This design was run with modified .lib files in place of the original ASAP7 PDK's. Gate delays, capacitances and power were changed (see the excerpt below), so these are not the results of the original ASAP7. The PDK's .lef, .gds and wire RC files are unchanged.

### src/rtl/pcs_tx_oset_pkg.sv
// pcs_tx_oset_pkg: shared types and constants for the multi-lane 1000BASE-X
// PCS transmit ordered-set block.
//   - tx_state_e : per-lane transmit FSM state encoding
//   - OSET_*     : tx_o_set codes driven to the code-group generator
//   - XMIT_*     : xmit encodings (3 is reserved and behaves like IDLE)
//   - TXD_*      : special TXD codes for carrier extend and LPI request
// Optional feature macro: PCS_TX_LPI_EN (adds XMIT_LPIDLE and /LI/ emission).
package pcs_tx_oset_pkg;

  typedef enum logic [3:0] {
    ST_TX_TEST_XMIT     = 4'd0,
    ST_CONFIGURATION    = 4'd1,
    ST_IDLE             = 4'd2,
    ST_XMIT_DATA        = 4'd3,
    ST_ALIGN_ERR_START  = 4'd4,
    ST_START_ERROR      = 4'd5,
    ST_TX_DATA_ERROR    = 4'd6,
    ST_START_OF_PACKET  = 4'd7,
    ST_TX_DATA          = 4'd8,
    ST_EOP_NOEXT        = 4'd9,
    ST_EOP_EXT          = 4'd10,
    ST_EXTEND_BY_1      = 4'd11,
    ST_CARRIER_EXTEND   = 4'd12,
    ST_EPD2_NOEXT       = 4'd13,
    ST_EPD3             = 4'd14,
    ST_XMIT_LPIDLE      = 4'd15
  } tx_state_e;

  localparam logic [2:0] OSET_C  = 3'd0;
  localparam logic [2:0] OSET_I  = 3'd1;
  localparam logic [2:0] OSET_S  = 3'd2;
  localparam logic [2:0] OSET_V  = 3'd3;
  localparam logic [2:0] OSET_T  = 3'd4;
  localparam logic [2:0] OSET_R  = 3'd5;
  localparam logic [2:0] OSET_D  = 3'd6;
  localparam logic [2:0] OSET_LI = 3'd7;

  localparam logic [1:0] XMIT_CONFIG = 2'd0;
  localparam logic [1:0] XMIT_IDLE   = 2'd1;
  localparam logic [1:0] XMIT_DATA   = 2'd2;

  localparam logic [7:0] TXD_EXTEND = 8'h0F;
  localparam logic [7:0] TXD_LPI    = 8'h01;

  // VOID: an error during a frame, or TX_ER outside a frame that is not a
  // legal carrier-extend request.
  function automatic logic is_void(input logic tx_en, input logic tx_er,
                                   input logic [7:0] txd);
    return (!tx_en && tx_er && (txd != TXD_EXTEND)) || (tx_en && tx_er);
  endfunction

  // Packet branch taken from the data states once an ordered set completes.
  function automatic tx_state_e pb_next(input logic tx_en, input logic tx_er);
    tx_state_e nxt;
    if (tx_en) begin
      nxt = ST_TX_DATA;
    end else if (tx_er) begin
      nxt = ST_EOP_EXT;
    end else begin
      nxt = ST_EOP_NOEXT;
    end
    return nxt;
  endfunction

  // States in which a VOID input is counted.
  function automatic logic void_sensitive(input tx_state_e st);
    return (st == ST_TX_DATA) || (st == ST_EOP_EXT) || (st == ST_CARRIER_EXTEND);
  endfunction

endpackage

### src/rtl/pcs_tx_oset_lane.sv
// pcs_tx_oset_lane: one lane of the transmit ordered-set FSM plus its
// saturating VOID-event counter. All outputs are registered.
// Ports:
//   clk, reset_n        clock, asynchronous active-low reset
//   tx_en/tx_er/txd     GMII transmit inputs for this lane
//   xmit                xmit mode (0 CONFIG, 1 IDLE, 2 DATA, 3 as IDLE)
//   tx_even             code-group parity from the generator
//   tx_oset_ind         ordered-set-complete strobe
//   receiving           receive activity (for COL)
//   void_cnt_clr        synchronous counter clear (beats increment)
//   tx_o_set            selected ordered set
//   transmitting, col   status flags
//   void_cnt            saturating VOID count
// Optional feature macro: PCS_TX_LPI_EN.
module pcs_tx_oset_lane #(
  parameter int CNT_W = 16
) (
  input  logic             clk,
  input  logic             reset_n,
  input  logic             tx_en,
  input  logic             tx_er,
  input  logic [7:0]       txd,
  input  logic [1:0]       xmit,
  input  logic             tx_even,
  input  logic             tx_oset_ind,
  input  logic             receiving,
  input  logic             void_cnt_clr,
  output logic [2:0]       tx_o_set,
  output logic             transmitting,
  output logic             col,
  output logic [CNT_W-1:0] void_cnt
);
  import pcs_tx_oset_pkg::*;

  tx_state_e        state_q, state_d;
  logic [2:0]       tx_o_set_q, tx_o_set_d;
  logic             transmitting_q, transmitting_d;
  logic             col_q, col_d;
  logic [CNT_W-1:0] void_cnt_q, void_cnt_d;
  logic [1:0]       xmit_hist_q, xmit_hist_d;
  logic             xmit_vld_q, xmit_vld_d;
  logic             void_s, lpi_s, xmit_chg_s;

  // Decode per-cycle input conditions and the xmit-change detector.
  always_comb begin
    void_s      = is_void(tx_en, tx_er, txd);
    lpi_s       = !tx_en && tx_er && (txd == TXD_LPI);
    // Until the history is loaded after reset it counts as equal to xmit.
    xmit_chg_s  = xmit_vld_q && (xmit != xmit_hist_q);
    xmit_hist_d = xmit;
    xmit_vld_d  = 1'b1;
  end

  // Next-state logic; the xmit-change rule overrides every other transition.
  always_comb begin
    state_d = state_q;
    case (state_q)
      ST_TX_TEST_XMIT: begin
        if (xmit == XMIT_CONFIG) begin
          state_d = ST_CONFIGURATION;
        end else if ((xmit == XMIT_DATA) && !tx_en && !tx_er) begin
          state_d = ST_XMIT_DATA;
        end else begin
          state_d = ST_IDLE;
        end
      end
      ST_CONFIGURATION: state_d = ST_CONFIGURATION;
      ST_IDLE: begin
        if (tx_oset_ind && (xmit == XMIT_DATA) && !tx_en && !tx_er) begin
          state_d = ST_XMIT_DATA;
        end else begin
          state_d = ST_IDLE;
        end
      end
      ST_XMIT_DATA: begin
        if (!tx_oset_ind) begin
          state_d = ST_XMIT_DATA;
        end else if (tx_en && tx_er) begin
          state_d = ST_ALIGN_ERR_START;
        end else if (tx_en) begin
          state_d = ST_START_OF_PACKET;
`ifdef PCS_TX_LPI_EN
        end else if (lpi_s) begin
          state_d = ST_XMIT_LPIDLE;
`endif
        end else begin
          state_d = ST_XMIT_DATA;
        end
      end
      ST_ALIGN_ERR_START: state_d = tx_oset_ind ? ST_START_ERROR : state_q;
      ST_START_ERROR:     state_d = tx_oset_ind ? ST_TX_DATA_ERROR : state_q;
      ST_TX_DATA_ERROR, ST_START_OF_PACKET, ST_TX_DATA: begin
        state_d = tx_oset_ind ? pb_next(tx_en, tx_er) : state_q;
      end
      ST_EOP_NOEXT, ST_EXTEND_BY_1: begin
        state_d = tx_oset_ind ? ST_EPD2_NOEXT : state_q;
      end
      ST_EOP_EXT: begin
        if (!tx_oset_ind) begin
          state_d = ST_EOP_EXT;
        end else if (tx_er) begin
          state_d = ST_CARRIER_EXTEND;
        end else begin
          state_d = ST_EXTEND_BY_1;
        end
      end
      ST_CARRIER_EXTEND: begin
        if (!tx_oset_ind || (!tx_en && tx_er)) begin
          state_d = ST_CARRIER_EXTEND;
        end else if (tx_en && tx_er) begin
          state_d = ST_START_ERROR;
        end else if (tx_en) begin
          state_d = ST_START_OF_PACKET;
        end else begin
          state_d = ST_EXTEND_BY_1;
        end
      end
      ST_EPD2_NOEXT: begin
        if (!tx_oset_ind) begin
          state_d = ST_EPD2_NOEXT;
        end else if (tx_even) begin
          state_d = ST_EPD3;
        end else begin
          state_d = ST_XMIT_DATA;
        end
      end
      ST_EPD3: state_d = tx_oset_ind ? ST_XMIT_DATA : state_q;
`ifdef PCS_TX_LPI_EN
      ST_XMIT_LPIDLE: state_d = (tx_oset_ind && !lpi_s) ? ST_XMIT_DATA : state_q;
`endif
      default: state_d = ST_TX_TEST_XMIT;
    endcase
    if (xmit_chg_s && tx_oset_ind && !tx_even) begin
      state_d = ST_TX_TEST_XMIT;
    end else begin
      state_d = state_d;
    end
  end

  // Output decode from the next state and the inputs sampled at this edge.
  always_comb begin
    tx_o_set_d     = tx_o_set_q;
    transmitting_d = transmitting_q;
    case (state_d)
      ST_TX_TEST_XMIT:    transmitting_d = 1'b0;
      ST_CONFIGURATION:   tx_o_set_d = OSET_C;
      ST_IDLE, ST_XMIT_DATA, ST_ALIGN_ERR_START: tx_o_set_d = OSET_I;
      ST_START_ERROR, ST_START_OF_PACKET: begin
        tx_o_set_d     = OSET_S;
        transmitting_d = 1'b1;
      end
      ST_TX_DATA_ERROR:   tx_o_set_d = OSET_V;
      ST_TX_DATA:         tx_o_set_d = void_s ? OSET_V : OSET_D;
      ST_EOP_NOEXT, ST_EXTEND_BY_1: begin
        tx_o_set_d = (state_d == ST_EOP_NOEXT) ? OSET_T : OSET_R;
        // Carrier drops only on an odd code-group boundary.
        if (!tx_even) begin
          transmitting_d = 1'b0;
        end else begin
          transmitting_d = transmitting_q;
        end
      end
      ST_EOP_EXT:         tx_o_set_d = void_s ? OSET_V : OSET_T;
      ST_CARRIER_EXTEND:  tx_o_set_d = void_s ? OSET_V : OSET_R;
      ST_EPD2_NOEXT: begin
        tx_o_set_d     = OSET_R;
        transmitting_d = 1'b0;
      end
      ST_EPD3:            tx_o_set_d = OSET_R;
`ifdef PCS_TX_LPI_EN
      ST_XMIT_LPIDLE:     tx_o_set_d = OSET_LI;
`endif
      default: begin
        tx_o_set_d     = OSET_I;
        transmitting_d = 1'b0;
      end
    endcase
    col_d = transmitting_d && receiving;
  end

  // VOID counter: clear beats increment, increment saturates at all-ones.
  always_comb begin
    if (void_cnt_clr) begin
      void_cnt_d = {CNT_W{1'b0}};
    end else if (void_sensitive(state_q) && void_s && (void_cnt_q != {CNT_W{1'b1}})) begin
      void_cnt_d = void_cnt_q + CNT_W'(1);
    end else begin
      void_cnt_d = void_cnt_q;
    end
  end

  // State and output registers.
  always_ff @(posedge clk or negedge reset_n) begin
    if (!reset_n) begin
      state_q        <= ST_TX_TEST_XMIT;
      tx_o_set_q     <= OSET_I;
      transmitting_q <= 1'b0;
      col_q          <= 1'b0;
      void_cnt_q     <= {CNT_W{1'b0}};
      xmit_hist_q    <= 2'd0;
      xmit_vld_q     <= 1'b0;
    end else begin
      state_q        <= state_d;
      tx_o_set_q     <= tx_o_set_d;
      transmitting_q <= transmitting_d;
      col_q          <= col_d;
      void_cnt_q     <= void_cnt_d;
      xmit_hist_q    <= xmit_hist_d;
      xmit_vld_q     <= xmit_vld_d;
    end
  end

  assign tx_o_set     = tx_o_set_q;
  assign transmitting = transmitting_q;
  assign col          = col_q;
  assign void_cnt     = void_cnt_q;

endmodule

### src/rtl/pcs_tx_oset_mc.sv
// pcs_tx_oset_mc: multi-lane 1000BASE-X PCS transmit ordered-set selector.
// NUM_CH independent lanes share one clock and asynchronous active-low reset.
// Per-lane buses are packed with lane i in the i-th slice:
//   TX_EN, TX_ER, tx_even, TX_OSET_indicate, receiving, void_cnt_clr [i]
//   TXD [8i+7:8i], xmit [2i+1:2i], tx_o_set [3i+2:3i]
//   transmitting, COL [i], void_cnt [CNT_W*i +: CNT_W]
// Optional feature macro: PCS_TX_LPI_EN (EEE low-power idle).
module pcs_tx_oset_mc #(
  parameter int NUM_CH = 1,
  parameter int CNT_W  = 16
) (
  input  logic                    clk,
  input  logic                    reset_n,
  input  logic [NUM_CH-1:0]       TX_EN,
  input  logic [NUM_CH-1:0]       TX_ER,
  input  logic [8*NUM_CH-1:0]     TXD,
  input  logic [2*NUM_CH-1:0]     xmit,
  input  logic [NUM_CH-1:0]       tx_even,
  input  logic [NUM_CH-1:0]       TX_OSET_indicate,
  input  logic [NUM_CH-1:0]       receiving,
  input  logic [NUM_CH-1:0]       void_cnt_clr,
  output logic [3*NUM_CH-1:0]     tx_o_set,
  output logic [NUM_CH-1:0]       transmitting,
  output logic [NUM_CH-1:0]       COL,
  output logic [CNT_W*NUM_CH-1:0] void_cnt
);
  import pcs_tx_oset_pkg::*;

  for (genvar i = 0; i < NUM_CH; i++) begin : g_lane
    pcs_tx_oset_lane #(
      .CNT_W(CNT_W)
    ) u_lane (
      .clk          (clk),
      .reset_n      (reset_n),
      .tx_en        (TX_EN[i]),
      .tx_er        (TX_ER[i]),
      .txd          (TXD[8*i +: 8]),
      .xmit         (xmit[2*i +: 2]),
      .tx_even      (tx_even[i]),
      .tx_oset_ind  (TX_OSET_indicate[i]),
      .receiving    (receiving[i]),
      .void_cnt_clr (void_cnt_clr[i]),
      .tx_o_set     (tx_o_set[3*i +: 3]),
      .transmitting (transmitting[i]),
      .col          (COL[i]),
      .void_cnt     (void_cnt[CNT_W*i +: CNT_W])
    );
  end

endmodule
### config.mk
export PLATFORM = asap7
export DESIGN_NAME = pcs_tx_oset_mc
export DESIGN_NICKNAME = d
export VERILOG_FILES = /design/src/rtl/pcs_tx_oset_pkg.sv /design/src/rtl/pcs_tx_oset_lane.sv /design/src/rtl/pcs_tx_oset_mc.sv
export SDC_FILE = /design/constraint.sdc
export NUM_CORES = 1
export LEC_CHECK = 0
export ABC_AREA = 1
export BC_NLDM_LIB_FILES = /design/modified/asap7sc7p5t_AO_RVT_FF_nldm_211120.lib /design/modified/asap7sc7p5t_INVBUF_RVT_FF_nldm_220122.lib /design/modified/asap7sc7p5t_OA_RVT_FF_nldm_211120.lib /design/modified/asap7sc7p5t_SIMPLE_RVT_FF_nldm_211120.lib /design/modified/asap7sc7p5t_SEQ_RVT_FF_nldm_220123.lib
export CAP_MARGIN = 20
export CORE_MARGIN = 1
export CORE_UTILIZATION = 64
export CORNER = BC
export DETAILED_ROUTE_END_ITERATION = 12
export DONT_BUFFER_PORTS = 1
export PLACE_DENSITY_LB_ADDON = 0.08
export SLEW_MARGIN = 20
export SYNTH_ARGS = -nofsm -noshare
export SYNTH_HDL_FRONTEND = slang
export SYNTH_SLANG_ARGS = --single-unit
### constraint.sdc
# times in ps, capacitances in fF
create_clock -name clk -period 360 [get_ports clk]
set_clock_uncertainty 5 [all_clocks]
set_input_delay 36 -clock clk [delete_from_list [all_inputs] [get_ports clk]]
set_output_delay 36 -clock clk [all_outputs]
set_load 3 [all_outputs]
### asap7_excerpts/config.mk
# Excerpt of asap7/config.mk
# The design's config.mk overrides what is set with ?=.
export DONT_USE_CELLS          = *x1p*_ASAP7* *xp*_ASAP7*
export DONT_USE_CELLS          += SDF* ICG*
export IO_PLACER_H             ?= M4
export IO_PLACER_V             ?= M5
export PLACE_DENSITY ?= 0.60
export MIN_ROUTING_LAYER       ?= M2
export MIN_CLK_ROUTING_LAYER   ?= M4
export MAX_ROUTING_LAYER       ?= M7
### asap7_excerpts/tech.lef
# Excerpt of asap7/lef/asap7_tech_1x_201209.lef
LAYER M2
  TYPE ROUTING ;
  DIRECTION HORIZONTAL ;
  WIDTH 0.018 ;
  PITCH 0.045 0.036 ;
END M2
LAYER M3
  TYPE ROUTING ;
  DIRECTION VERTICAL ;
  PITCH 0.036 ;
  WIDTH 0.018 ;
END M3
LAYER M4
  TYPE ROUTING ;
  DIRECTION HORIZONTAL ;
  PITCH 0.048 ;
  WIDTH 0.024 ;
END M4
LAYER M5
  TYPE ROUTING ;
  DIRECTION VERTICAL ;
  PITCH 0.048 ;
  WIDTH 0.024 ;
END M5
LAYER M6
  TYPE ROUTING ;
  DIRECTION HORIZONTAL ;
  PITCH 0.064 ;
  WIDTH 0.032 ;
END M6
LAYER M7
  TYPE ROUTING ;
  DIRECTION VERTICAL ;
  PITCH 0.064 ;
  WIDTH 0.032 ;
  TYPE ROUTING ;
  DIRECTION VERTICAL ;
END M7
# Excerpt of asap7/lef/asap7sc7p5t_28_R_1x_220121a.lef
SITE asap7sc7p5t
  CLASS CORE ;
  SIZE 0.054 BY 0.270 ;
END asap7sc7p5t
### asap7_excerpts/setRC.tcl
# Excerpt of asap7/setRC.tcl
# kohm/um and fF/um, for estimates until the routed wires are extracted.
set_layer_rc -layer M2 -resistance 4.62311E-02 -capacitance 1.84542E-01
set_layer_rc -layer M3 -resistance 3.63251E-02 -capacitance 1.53955E-01
set_layer_rc -layer M4 -resistance 2.03083E-02 -capacitance 1.89434E-01
set_layer_rc -layer M5 -resistance 1.93005E-02 -capacitance 1.71593E-01
set_layer_rc -layer M6 -resistance 1.18619E-02 -capacitance 1.76146E-01
set_layer_rc -layer M7 -resistance 1.25311E-02 -capacitance 1.47030E-01
set_wire_rc -signal -resistance 3.23151E-02 -capacitance 1.73323E-01
set_wire_rc -clock -resistance 5.13971E-02 -capacitance 1.44549E-01
### asap7_excerpts/modified/cells.lib
/* Modified .lib (not the original ASAP7 values) */
/* Excerpt of the modified library that the flow read. Cells: for some kinds of gate, the type with
   the most instances after synthesis of run 1. It also covers part of the worst setup path after
   synthesis of run 1. Some of that path's arcs have their delay table, with only the index points
   near the path's slews and loads. The other tables are samples, cut to their first index points.
   All files have the units and conditions of the first. Everything else is left out. */
/* /design/modified/asap7sc7p5t_AO_RVT_FF_nldm_211120.lib (modified) */
library (asap7sc7p5t_AO_RVT_FF_nldm_211120) {
  delay_model : table_lookup;
  capacitive_load_unit (1,ff);
  leakage_power_unit : "1pW";
  time_unit : "1ps";
  voltage_unit : "1V";
  nom_voltage : 0.77;
  lu_table_template (delay_template_7x7_x1) {
    variable_1 : input_net_transition;
    variable_2 : total_output_net_capacitance;
  }
  cell (AOI21x1_ASAP7_75t_R) {
    area : 0.11664;
    leakage_power () {
      value : 45.2439;
    }
    pin (Y) {
      direction : output;
      function : "(!A1 * !B) + (!A2 * !B)";
      timing () {
        related_pin : "A1";
        timing_sense : negative_unate;
        timing_type : combinational;
        cell_rise (delay_template_7x7_x1) {
          index_1 ("5, 10, 20");
          index_2 ("0.36, 0.72");
          values ( \
            "7.51986, 8.82551", \
            "8.70452, 10.156", \
            "10.3253, 11.9966" \
          );
        }
      }
    }
    pin (A1) {
      direction : input;
      capacitance : 1.32658;
    }
    pin (A2) {
      direction : input;
      capacitance : 1.16605;
    }
    pin (B) {
      direction : input;
      capacitance : 1.32853;
    }
  }
}
/* /design/modified/asap7sc7p5t_INVBUF_RVT_FF_nldm_220122.lib (modified) */
library (asap7sc7p5t_INVBUF_RVT_FF_nldm_211120) {
  lu_table_template (delay_template_7x7_x1) {
    variable_1 : input_net_transition;
    variable_2 : total_output_net_capacitance;
  }
  cell (BUFx12f_ASAP7_75t_R) {
    area : 0.26244;
    pin (Y) {
      direction : output;
      function : "A";
      timing () {
        related_pin : "A";
        timing_sense : positive_unate;
        timing_type : combinational;
        cell_rise (delay_template_7x7_x1) {
          index_1 ("10, 20, 40");
          index_2 ("11.52, 23.04, 46.08");
          values ( \
            "21.355, 25.8841, 34.1396", \
            "24.8936, 29.4418, 37.7157", \
            "29.7456, 34.3706, 42.7048" \
          );
        }
      }
    }
    pin (A) {
      direction : input;
      capacitance : 2.70582;
    }
  }
  cell (BUFx6f_ASAP7_75t_R) {
    area : 0.1458;
    leakage_power () {
      value : 229.618;
    }
    pin (Y) {
      direction : output;
      function : "A";
    }
    pin (A) {
      direction : input;
      capacitance : 1.38649;
    }
  }
  cell (INVx1_ASAP7_75t_R) {
    area : 0.04374;
    leakage_power () {
      value : 20.5482;
    }
    pin (Y) {
      direction : output;
      function : "!A";
    }
    pin (A) {
      direction : input;
      capacitance : 0.69739;
    }
  }
  cell (INVx4_ASAP7_75t_R) {
    area : 0.08748;
    pin (Y) {
      direction : output;
      function : "!A";
      timing () {
        related_pin : "A";
        timing_sense : negative_unate;
        timing_type : combinational;
        cell_fall (delay_template_7x7_x1) {
          index_1 ("20, 40, 80");
          index_2 ("5.76, 11.52");
          values ( \
            "12.331, 17.7071", \
            "15.7769, 22.9514", \
            "19.9081, 29.403" \
          );
        }
      }
    }
    pin (A) {
      direction : input;
      capacitance : 2.64517;
    }
  }
}
/* /design/modified/asap7sc7p5t_OA_RVT_FF_nldm_211120.lib (modified) */
library (asap7sc7p5t_OA_RVT_FF_nldm_211120) {
  lu_table_template (delay_template_7x7_x1) {
    variable_1 : input_net_transition;
    variable_2 : total_output_net_capacitance;
  }
  cell (OA21x2_ASAP7_75t_R) {
    area : 0.10206;
    leakage_power () {
      value : 112.473;
    }
    pin (Y) {
      direction : output;
      function : "(A1 * B) + (A2 * B)";
      timing () {
        related_pin : "A1";
        timing_sense : positive_unate;
        timing_type : combinational;
        cell_rise (delay_template_7x7_x1) {
          index_1 ("5, 10, 20");
          index_2 ("1.44, 2.88, 5.76");
          values ( \
            "21.9343, 25.4833, 31.5623", \
            "23.9839, 27.5337, 33.608", \
            "27.9134, 31.4266, 37.4886" \
          );
        }
      }
    }
    pin (A1) {
      direction : input;
      capacitance : 0.655458;
    }
    pin (A2) {
      direction : input;
      capacitance : 0.687399;
    }
    pin (B) {
      direction : input;
      capacitance : 0.6745;
    }
  }
}
/* /design/modified/asap7sc7p5t_SIMPLE_RVT_FF_nldm_211120.lib (modified) */
library (asap7sc7p5t_SIMPLE_RVT_FF_nldm_250407) {
  lu_table_template (delay_template_7x7) {
    variable_1 : input_net_transition;
    variable_2 : total_output_net_capacitance;
  }
  power_lut_template (power_template_7x7) {
    variable_1 : input_transition_time;
    variable_2 : total_output_net_capacitance;
  }
  cell (AND3x1_ASAP7_75t_R) {
    area : 0.08748;
    cell_leakage_power : 52.8755;
    leakage_power () {
      value : 52.8755;
    }
    pin (Y) {
      direction : output;
      function : "(A * B * C)";
      timing () {
        related_pin : "A";
        timing_sense : positive_unate;
        timing_type : combinational;
        cell_rise (delay_template_7x7) {
          index_1 ("5, 10");
          index_2 ("0.72, 1.44");
          values ( \
            "17.9585, 20.8772", \
            "19.3902, 22.2927" \
          );
        }
      }
    }
    pin (A) {
      direction : input;
      capacitance : 0.542257;
    }
    pin (B) {
      direction : input;
      capacitance : 0.508331;
    }
    pin (C) {
      direction : input;
      capacitance : 0.535696;
    }
  }
  cell (NAND2x1_ASAP7_75t_R) {
    area : 0.08748;
    cell_leakage_power : 63.5298;
    leakage_power () {
      value : 63.5298;
    }
    pin (Y) {
      direction : output;
      function : "(!A) + (!B)";
      internal_power () {
        related_pin : "B";
        rise_power (power_template_7x7) {
          index_1 ("5, 10, 20");
          index_2 ("0.72, 1.44");
          values ( \
            "0.256402, 0.28033", \
            "0.233854, 0.254614", \
            "0.225882, 0.238302" \
          );
        }
      }
    }
    pin (A) {
      direction : input;
      capacitance : 0.906343;
    }
    pin (B) {
      direction : input;
      capacitance : 0.907662;
    }
  }
  cell (NAND2x2_ASAP7_75t_R) {
    area : 0.1458;
    pin (Y) {
      direction : output;
      function : "(!A) + (!B)";
      timing () {
        related_pin : "B";
        timing_sense : negative_unate;
        timing_type : combinational;
        cell_fall (delay_template_7x7) {
          index_1 ("5, 10, 20, 40");
          index_2 ("1.44, 2.88, 5.76, 11.52, 23.04");
          values ( \
            "5.55957, 7.21262, 10.4008, 16.6859, 29.1824", \
            "6.78037, 8.76089, 12.0094, 18.3097, 30.8258", \
            "8.20034, 10.8153, 14.963, 21.5908, 34.1371", \
            "9.80673, 13.3006, 18.8107, 27.3471, 40.7475" \
          );
        }
      }
    }
    pin (A) {
      direction : input;
      capacitance : 1.76324;
    }
    pin (B) {
      direction : input;
      capacitance : 1.86628;
    }
  }
  cell (NOR2x1_ASAP7_75t_R) {
    area : 0.08748;
    cell_leakage_power : 48.1665;
    leakage_power () {
      value : 48.1665;
    }
    pin (Y) {
      direction : output;
      function : "(!A * !B)";
      internal_power () {
        related_pin : "B";
        rise_power (power_template_7x7) {
          index_1 ("5, 10");
          index_2 ("0.72, 1.44, 2.88");
          values ( \
            "0.617744, 0.63202, 0.643502", \
            "0.601871, 0.61371, 0.629312" \
          );
        }
      }
    }
    pin (A) {
      direction : input;
      capacitance : 0.773502;
    }
    pin (B) {
      direction : input;
      capacitance : 0.783975;
    }
  }
  cell (NOR2x2_ASAP7_75t_R) {
    area : 0.1458;
    pin (Y) {
      direction : output;
      function : "(!A * !B)";
      timing () {
        related_pin : "B";
        timing_sense : negative_unate;
        timing_type : combinational;
        cell_fall (delay_template_7x7) {
          index_1 ("10, 20, 40, 80");
          index_2 ("2.88, 5.76");
          values ( \
            "12.1265, 16.7796", \
            "15.25, 20.7858", \
            "19.3381, 26.5754", \
            "24.8068, 34.3504" \
          );
        }
      }
    }
    pin (A) {
      direction : input;
      capacitance : 1.4969;
    }
    pin (B) {
      direction : input;
      capacitance : 1.58087;
    }
  }
  cell (OR2x2_ASAP7_75t_R) {
    area : 0.08748;
    cell_leakage_power : 74.7593;
    leakage_power () {
      value : 74.7593;
    }
    pin (Y) {
      direction : output;
      function : "(A) + (B)";
      timing () {
        related_pin : "A";
        timing_sense : positive_unate;
        timing_type : combinational;
        cell_rise (delay_template_7x7) {
          index_1 ("5, 10");
          index_2 ("1.44, 2.88, 5.76");
          values ( \
            "19.1402, 22.2963, 27.8601", \
            "21.2315, 24.3794, 29.9536" \
          );
        }
      }
    }
    pin (A) {
      direction : input;
      capacitance : 0.522448;
    }
    pin (B) {
      direction : input;
      capacitance : 0.520558;
    }
  }
  cell (TIEHIx1_ASAP7_75t_R) {
    area : 0.04374;
    cell_leakage_power : 0.614041;
    leakage_power () {
      value : 0.614041;
    }
    pin (H) {
      direction : output;
      function : "1";
    }
  }
  cell (XOR2x2_ASAP7_75t_R) {
    area : 0.16038;
    cell_leakage_power : 104.095;
    leakage_power () {
      value : 104.095;
    }
    pin (Y) {
      direction : output;
      function : "(A * !B) + (!A * B)";
      timing () {
        related_pin : "A";
        timing_sense : non_unate;
        timing_type : combinational;
        cell_rise (delay_template_7x7) {
          index_1 ("5, 10, 20");
          index_2 ("1.44, 2.88");
          values ( \
            "20.4197, 22.705", \
            "21.7168, 24.0057", \
            "23.9726, 26.2635" \
          );
        }
      }
    }
    pin (A) {
      direction : input;
      capacitance : 0.776744;
    }
    pin (B) {
      direction : input;
      capacitance : 0.843757;
    }
  }
}
/* /design/modified/asap7sc7p5t_SEQ_RVT_FF_nldm_220123.lib (modified) */
library (asap7sc7p5t_SEQ_RVT_FF_nldm_220123) {
  lu_table_template (delay_template_7x7) {
    variable_1 : input_net_transition;
    variable_2 : total_output_net_capacitance;
  }
  power_lut_template (passive_power_template_7x1) {
    variable_1 : input_transition_time;
  }
  cell (DFFASRHQNx1_ASAP7_75t_R) {
    area : 0.37908;
    leakage_power () {
      value : 209.738;
    }
    pin (QN) {
      direction : output;
      function : "IQN";
      timing () {
        related_pin : "CLK";
        timing_sense : non_unate;
        timing_type : rising_edge;
        cell_rise (delay_template_7x7) {
          index_1 ("5, 10");
          index_2 ("1.44, 2.88, 5.76, 11.52");
          values ( \
            "44.9281, 51.399, 62.1416, 80.4155", \
            "46.6211, 53.0951, 63.8354, 82.1504" \
          );
        }
      }
    }
    pin (CLK) {
      direction : input;
      capacitance : 0.477994;
      internal_power () {
        when : "(!D * !RESETN * !SETN * !QN)";
        rise_power (passive_power_template_7x1) {
          index_1 ("5, 10, 20");
          values ( \
            "0.565305, 0.557125, 0.549203" \
          );
        }
      }
    }
    pin (D) {
      direction : input;
      capacitance : 0.592258;
    }
    pin (RESETN) {
      direction : input;
      capacitance : 0.762764;
    }
    pin (SETN) {
      direction : input;
      capacitance : 1.10624;
    }
    ff (IQN,IQNN) {
      clear : "!SETN";
      clocked_on : "CLK";
      next_state : "!D";
      preset : "!RESETN";
    }
  }
}
# results with the modified .lib
* Use of the excerpt's cells after synthesis of run 1
** Cells by type
- NAND2x1 :: count 74, area of all instances 6.474 um^2
- NOR2x1 :: count 42, area of all instances 3.674 um^2
- INVx1 :: count 40, area of all instances 1.750 um^2
- NAND2x2 :: count 35, area of all instances 5.103 um^2
- DFFASRHQNx1 :: count 28, area of all instances 10.614 um^2
- NOR2x2 :: count 14, area of all instances 2.041 um^2
- AOI21x1 :: count 12, area of all instances 1.400 um^2
- AND3x1 :: count 11, area of all instances 0.962 um^2
- BUFx6f :: count 5, area of all instances 0.729 um^2
- OA21x2 :: count 5, area of all instances 0.510 um^2
- XOR2x2 :: count 4, area of all instances 0.642 um^2
- INVx4 :: count 3, area of all instances 0.262 um^2
- BUFx12f :: count 1, area of all instances 0.262 um^2
- OR2x2 :: count 1, area of all instances 0.087 um^2
- TIEHIx1 :: count 1, area of all instances 0.044 um^2
- types not in the excerpt (14) :: count 67, area of all instances 9.521 um^2
- all cells :: count 343, area of all instances 44.075 um^2

* Worst setup path after synthesis of run 1, arc by arc
Ideal clock, no wire load.
** Start of the path
- Path kind :: reg-to-reg
- Launch clock arrival :: 0.0 ps
** Arcs
- DFFASRHQNx1 :: pins CLK to QN, edges rise to rise, slew at the input 0.0 ps, load 3.55 fF, arc delay 52.2 ps, output arrival 52.2 ps
- INVx4 :: pins A to Y, edges rise to fall, slew at the input 34.7 ps, load 6.24 fF, arc delay 15.4 ps, output arrival 67.6 ps
- NAND3x2 :: pins C to Y, edges fall to rise, slew at the input 19.2 ps, load 4.29 fF, arc delay 21.3 ps, output arrival 88.9 ps
- NOR3x2 :: pins A to Y, edges rise to fall, slew at the input 26.5 ps, load 4.12 fF, arc delay 20.9 ps, output arrival 109.8 ps
- NAND3x2 :: pins A to Y, edges fall to rise, slew at the input 30.1 ps, load 4.04 fF, arc delay 19.7 ps, output arrival 129.5 ps
- NOR2x2 :: pins B to Y, edges rise to fall, slew at the input 31.1 ps, load 4.66 fF, arc delay 21.5 ps, output arrival 151.1 ps
- NAND2x2 :: pins B to Y, edges fall to rise, slew at the input 29.5 ps, load 1.58 fF, arc delay 12.9 ps, output arrival 164.0 ps
- NOR2x2 :: pins B to Y, edges rise to fall, slew at the input 14.2 ps, load 5.01 fF, arc delay 17.2 ps, output arrival 181.1 ps
- NAND2x2 :: pins B to Y, edges fall to rise, slew at the input 31.1 ps, load 1.86 fF, arc delay 13.9 ps, output arrival 195.0 ps
- NAND2x2 :: pins B to Y, edges rise to fall, slew at the input 17.0 ps, load 6.41 fF, arc delay 14.8 ps, output arrival 209.8 ps
- NAND2x2 :: pins B to Y, edges fall to rise, slew at the input 20.6 ps, load 3.61 fF, arc delay 15.2 ps, output arrival 225.0 ps
- BUFx12f :: pins A to Y, edges rise to rise, slew at the input 24.1 ps, load 18.63 fF, arc delay 28.7 ps, output arrival 253.7 ps
- NAND2x2 :: pins B to Y, edges rise to fall, slew at the input 21.0 ps, load 1.87 fF, arc delay 9.1 ps, output arrival 262.8 ps
- NAND2x2 :: pins B to Y, edges fall to rise, slew at the input 11.5 ps, load 0.59 fF, arc delay 7.4 ps, output arrival 270.2 ps
** At the end point
- Arrival time :: 270.2 ps
- Required time :: 338.3 ps
- Path slack :: 68.0 ps

# results with the modified .lib
==> key figures, run 1 <==
Synth
  • Synth area leaders: DFFASRHQNx1, NAND2x1, NAND3x1
  • Area leader, netlist: DFFASRHQNx1
  • Synth async-reset ratio: 100%
  • Most common cell in the synthesized netlist: NAND2x1
  • Synthesized cell area: 44.1 um^2
  • Top-area cell type share of the netlist area: approximately a quarter
  • Post-synth top cells: NAND2x1, NOR2x1, INVx1
  • Syn Area/Cell: 0.128 um^2
  • Synthesis Warnings: 1
  • Synth unique cells: 29
  • Cells after synthesis: approximately 340
  • Sequential area share after synthesis: approximately 24%
  • Synthesis-stage register bit count: 28
  • Main flop type after synthesis: DFFASRHQNx1

Route
  • Drt first pass iters: 4
  • DRC Markers: 0
  • Via count: 2712
  • Starting DRC count in detailed routing: 22
  • Final wirelength: 683 um
  • Via density: 6.14
  • WL/cell: 1.55 um
  • Antenna-violating nets left: 0

Setup path
  • Crit path launch: g_lane[0].u_lane.state_q[3]
  • CP Max Fanout: 8
  • Crit-path cells: INVx2 -> NAND2x1 -> NOR2x2 -> AO21x1 -> NAND2x1 -> INVx2 -> NAND2x2 -> BUFx3 -> NAND3x1 -> NAND2x2
  • Critical Path Stages: 10
  • Crit path kind: register to register
  • Worst Reg-to-Reg Cells: 10
  • Delay-heaviest family, CP: simple AND/OR/NAND/NOR gates
  • Flop-to-flop setup slack: between 20 and 30 ps
  • Crit path to: g_lane[0].u_lane.void_cnt[5]
  • Critical path's largest stage delay: between 70 and 80 ps
  • R2r startpoint: g_lane[0].u_lane.state_q[3]
  • CP Data Required Time: roughly 400 ps
  • Critical Path AT: 367 ps
  • Startpoint types: register
  • R2r endpoint: g_lane[0].u_lane.void_cnt[5]
  • Worst Path Buf+Inv: 3
  • Critical Path Sink Type: register
  • Slowest cell on crit path: DFFASRHQNx1

Global routing
  • Global-route wire length before repair: about 1.2 mm
  • Grt total ovfl: 0
  • GR Util All Layers: about 8.1%
  • Largest net degree at the start of global routing: 29
  • Vias in the first global route: approximately 2600

Clock tree
  • Post_cts resized: 0
  • Clock buffer depth: 2
  • Hold buffers post-CTS: 13
  • Clock Pin Slew Worst Setup and Hold Paths: approximately 52 ps
  • Worst skew pair latency: 57 ps
  • CTS tree: done
  • Num CTS Buffers: 3
  • CTS Sinks: 28
  • Post-CTS setup buffers: 0
  • Root Driver: BUFx2
  • Number of H-tree levels: 1

Cells and area
  • Final nets: between 400 and 500
  • Antenna diodes: 0
  • Area Overhead vs Synth: 7.38%
  • Layout cell share with drive strength beyond 1: approximately 25%
  • Fin cells: between 400 and 500

Worst hold path
  • Hold crit path type: primary input to register

Status
  • Failing checks: hold timing
  • Status: finished, violations left

Timing
  • RSZ-0062 raised after global routing: no
  • Min Hold Slack: -0.251 ps
  • Worst-Margin Slew: around 150 ps
  • Tmin final: about 330 ps
  • Final setup viols: 0
  • Fin Setup TNS: 0 ps
  • Final hold vios: 1
  • Slew headroom: a little over half
  • Fin. max-slew vios: 0
  • Crit share post-route: between 90% and 100%
  • Max Fclk: roughly 3000 MHz

Floorplanning
  • Die footprint: around 110 um^2
  • Die width: 10.3 um
  • IO Pins: 39
  • Core Box Area: approximately 67 um^2
  • Rows: 30
  • Initial core utilization: 65.9%
  • Die H: approximately 10 um

Place
  • GPL Wtd Cong: approximately 0.58
  • I/O Buffers: 0
  • Dpl hpwl: approximately 560 um
  • Cell count after placement: about 430

Flow run
  • Max cap viols: 0

Power and ir drop
  • Pwr Total: between 0.6 and 0.7 mW
  • PwrDens: between 10000 and 15000 nW/um^2
  • Leakage power: ~23 nW
  • VDD IR max: about 0.0044 V
[cell families (layout without fill, tap and decap cells)]
group | after synthesis | in the layout | synth area share (%)
AND/OR/NAND/NOR | 224 | 224 | 59.2
XOR/XNOR | 5 | 5 | 1.82
flip-flops | 28 | 28 | 24.1
buffers and inverters | 61 | 72 | 8.60
other | 1 | 29 | 0.0992
AO/OA/AOI/OAI | 24 | 24 | 6.19
[layout make-up]
type                       count  area, um^2
fill                         394        19.6
inverter                      53        2.65
tap                           60        1.75
timing repair buffer          15        1.12
multi-input combinational    253        29.6
clock buffer                   3       0.219
sequential                    28        10.6
tie                           29        1.27
clock inverter                 1      0.0729
[registers in the layout, summed over array words and instances, names as in the netlist]
name                        count
g_lane.u_lane.void_cnt         16
g_lane.u_lane.state_q           4
g_lane.u_lane.tx_o_set          3
g_lane.u_lane.xmit_hist_q       2
g_lane.u_lane.col               1
g_lane.u_lane.transmitting      1
g_lane.u_lane.xmit_vld_q        1
[report_power, final]
part	total [mW]	switching [mW]	internal [mW]	leakage, nW
Clock	0.0511	0.0366	0.0145	0.146
Combinational	0.429	0.274	0.155	19.6
Sequential	0.217	0.0310	0.186	3.25
[metrics by stage]
| step | setup WS, ps | utilization (%) | instance area [um^2] |
|---|---|---|---|
| after floorplan | 68.0 | - | 45.3 |
| after global placement | 39.8 | 68.9 | 46.1 |
| after detailed placement | 38.5 | 68.9 | 46.1 |
| after CTS | 30.0 | 70.7 | 47.3 |
| after global routing | 18.3 | 70.7 | 47.3 |
| final | 28.3 | 70.7 | 47.3 |
[worst min-delay path, stage by stage]
cell,delay [ps]
INVx1,9
AOI21x1,17
NAND2x1,14
NAND3x1,6
[worst min path at each step]
stage | from | endpoint | slack [ps] | depth (start not counted)
after CTS | TX_ER | g_lane[0].u_lane.tx_o_set[1] | 0.4 | 4
after detailed placement | reset_n | g_lane[0].u_lane.tx_o_set[0] | 7 | 0
final | TX_ER | g_lane[0].u_lane.tx_o_set[1] | -0.3 | 4
after global placement | reset_n | g_lane[0].u_lane.tx_o_set[0] | 7 | 0
after floorplan | reset_n | g_lane[0].u_lane.tx_o_set[0] | 2 | 0
after global routing | TX_ER | g_lane[0].u_lane.tx_o_set[1] | 0.6 | 4
[placed cells by master, fill, tap and decap left out]
| master | count |
|---|---|
| NAND2x1 | 74 |
| NOR2x1 | 42 |
| INVx1 | 40 |
| NAND3x1 | 38 |
| NAND2x2 | 35 |
| TIEHIx1 | 29 |
| DFFASRHQNx1 | 28 |
| BUFx2 | 16 |
| NOR2x2 | 14 |
| AOI21x1 | 12 |
| AND3x1 | 11 |
| INVx2 | 6 |
| INVx3 | 5 |
| OA21x2 | 5 |
| XOR2x2 | 4 |
| AO21x1 | 4 |
| INVx4 | 3 |
| NOR3x1 | 3 |
| NAND3x2 | 2 |
| AOI211x1 | 2 |
| BUFx3 | 2 |
| XNOR2x2 | 1 |
| OAI21x1 | 1 |
| OR2x2 | 1 |
| AND4x1 | 1 |
| AND5x1 | 1 |
| NOR3x2 | 1 |
| AND2x2 | 1 |
[per-layer routing]
metal  GRT usage (%)  wire (um)  vias up
M1                 -          -     1098
M2              17.8        244     1467
M7                 0          0        -
M4              2.28         56       30
M5              2.14         27        0
M6                 0          0        0
M3              17.2        354      117
No activity file was read; power rests on OpenSTA's default activity.
==> run 2: changes to the inputs <==
--- a/config.mk
+++ b/config.mk
@@ -13,7 +13,8 @@
 export CORNER = BC
 export DETAILED_ROUTE_END_ITERATION = 12
 export DONT_BUFFER_PORTS = 1
-export PLACE_DENSITY_LB_ADDON = 0.08
+export GPL_TIMING_DRIVEN = 0
+export PLACE_DENSITY = 0.82
 export SLEW_MARGIN = 20
 export SYNTH_ARGS = -nofsm -noshare
 export SYNTH_HDL_FRONTEND = slang
# results with the modified .lib
==> key figures, run 2 (synthesis results as in run 1) <==
Flow run
  • Max cap viols: 0

Clock tree
  • Post_cts resized: 0
  • Clock Pin Slew Worst Setup and Hold Paths: ~56 ps
  • Post-CTS setup buffers: 0
  • CTS Sinks: 28
  • Number of H-tree levels: 1
  • Root Driver: BUFx2
  • Num CTS Buffers: 3
  • CTS tree: done
  • Worst skew pair latency: ~60 ps
  • Clock buffer depth: 2

Timing
  • RSZ-0062 raised after global routing: no
  • Final setup viols: 0
  • Max Fclk: a little over 3000 MHz
  • Fin Setup TNS: 0 ps
  • Worst-Margin Slew: between 100 and 150 ps
  • Slew headroom: 61.5%
  • Tmin final: between 300 and 400 ps
  • Fin. max-slew vios: 0
  • Crit share post-route: 90.4%
  • Final hold vios: 0

Floorplanning
  • Die footprint: approximately 110 um^2
  • Die width: 10.3 um
  • Initial core utilization: approximately two thirds
  • Rows: 30
  • Die H: roughly 10 um
  • IO Pins: 39
  • Core Box Area: approximately 67 um^2

Cells and area
  • Commonest non-fill, non-tap cell in the layout: NAND2x1
  • Antenna diodes: 0
  • Design Area, Final: 48.4 um^2
  • Final nets: just over 400
  • Largest register FFs: 16
  • # fillers: 359
  • Area Overhead vs Synth: 9.73%
  • Layout cell share with drive strength beyond 1: between 20% and 30%
  • Most frequent cells in the layout: NAND2x1, NOR2x1, INVx1

Setup path
  • Critical Path AT: ~370 ps
  • Slowest cell on crit path: DFFASRHQNx1
  • Crit path kind: register to register
  • Critical path's largest stage delay: about 74 ps
  • Crit-path cells: INVx2 -> NAND2x1 -> OAI21x1 -> INVx3 -> NAND2x2 -> NAND2x2 -> NOR2x2 -> NAND2x1 -> NAND2x1 -> NOR2x2 -> NOR2x2
  • CP Max Fanout: 8
  • CP Data Required Time: about 400 ps
  • Critical Path Sink Type: register
  • Flop-to-flop setup slack: ~34 ps
  • Startpoint types: register
  • Worst Reg-to-Reg Cells: 11

Route
  • Via density: between 6 and 7
  • M2 wire length: 244 um
  • Drt first pass iters: 4
  • WL/cell: roughly 1.6 um
  • Starting DRC count in detailed routing: 23
  • Final wirelength: 727 um
  • DR WL M3: around 390 um
  • Wire length on M4: 58 um
  • Antenna-violating nets left: 0
  • DRC Markers: 0
  • Via count: between 2000 and 3000

Place
  • I/O Buffers: 0
  • Post-DP Area: about 47 um^2
  • Dpl hpwl: around 600 um
  • GPL Wtd Cong: between 0.5 and 0.6

Power and ir drop
  • PwrDens: 14800 nW/um^2
  • Sw Pwr: 0.348 mW
  • Leakage power: 24.0 nW
  • Clock Power Share: 7.3%
  • Comb pwr share: roughly two thirds
  • Seq pwr share: 27.5%
  • Switch share: 48.5%
  • VDD IR max: around 0.0038 V
  • Int Pwr: between 0.3 and 0.4 mW

Global routing
  • Global-route wire length before repair: ~1.2 mm
  • Vias in the first global route: 2787
  • Grt total ovfl: 0
  • Largest net degree at the start of global routing: 29
  • GR Util All Layers: 8.58%

Status
  • Status: completed

Worst hold path
  • Hold Path Cell Cnt: 5
  • Hold crit path type: primary input to register
[run 2: final timing paths]
check / startpoint / end
max: g_lane[0].u_lane.state_q[3] / g_lane[0].u_lane.col
min reg2reg: g_lane[0].u_lane.tx_o_set[0] / g_lane[0].u_lane.tx_o_set[0]
min in group asynchronous: reset_n / g_lane[0].u_lane.tx_o_set[1]
max in group asynchronous: reset_n / g_lane[0].u_lane.tx_o_set[0]
min: TX_EN / g_lane[0].u_lane.state_q[3]
max reg2reg: g_lane[0].u_lane.state_q[3] / g_lane[0].u_lane.col
[run 2: worst max-delay path: cells and delay by family, from the launching register on]
kind | cells | cell delay (ps)
DFF | 1 | 74
buffers and inverters | 2 | 52
AOI/OAI and AO/OA | 1 | 61
and+or+nand+nor | 8 | 116
[run 2: per-stage QoR]
step                      total power, mW  instances  worst slack [ps]  hold slack, ps  utilization [%]
after floorplan                     0.626        371              68.0            2.37                -
final                               0.717        449              34.5            1.48             72.3
after global placement              0.659        431              48.7            8.03             70.3
after CTS                           0.718        447              36.0           0.210             72.0
after global routing                0.744        449              25.3           0.843             72.3
after detailed placement            0.662        431              43.6            7.88             70.3
[run 2: final cells by class]
cell class              instances  area, um^2  share of cell area (%)
plain buffers                   8        1.14                    2.35
tie cells                      29        1.27                    2.62
repair buffers                 14        1.02                    2.11
well taps                      60        1.75                    3.62
multi-input cells             253        29.6                    61.3
flip-flops and latches         28        10.6                    21.9
clock buffers                   3       0.219                   0.452
clock inverters                 1      0.0729                   0.151
inverters                      53        2.65                    5.49
[run 2: timing repair]
action	in CTS	in global routing
endpoints found under the setup margin	0	0
hold buffers	12	2
hold endpoints to repair	35	2
[run 2: metal layers]
metal | vias to the layer above | part of all wire [%] | global-route usage, %
M1 | 1112 | - | -
M2 | 1505 | 34 | 16.7
M3 | 118 | 54 | 19.4
M4 | 33 | 8.0 | 2.54
M5 | 0 | 4.5 | 2.76
M6 | 0 | 0 | 0
M7 | - | 0 | 0
[run 2: power by group through the flow]
stage                     logic, mW  clock network (mW)  registers (mW)
after global placement        0.458                   0           0.201
after CTS                     0.468              0.0530           0.197
final                         0.467              0.0527           0.197
after global routing          0.489              0.0561           0.199
after floorplan               0.426                   0           0.200
after detailed placement      0.461                   0           0.201
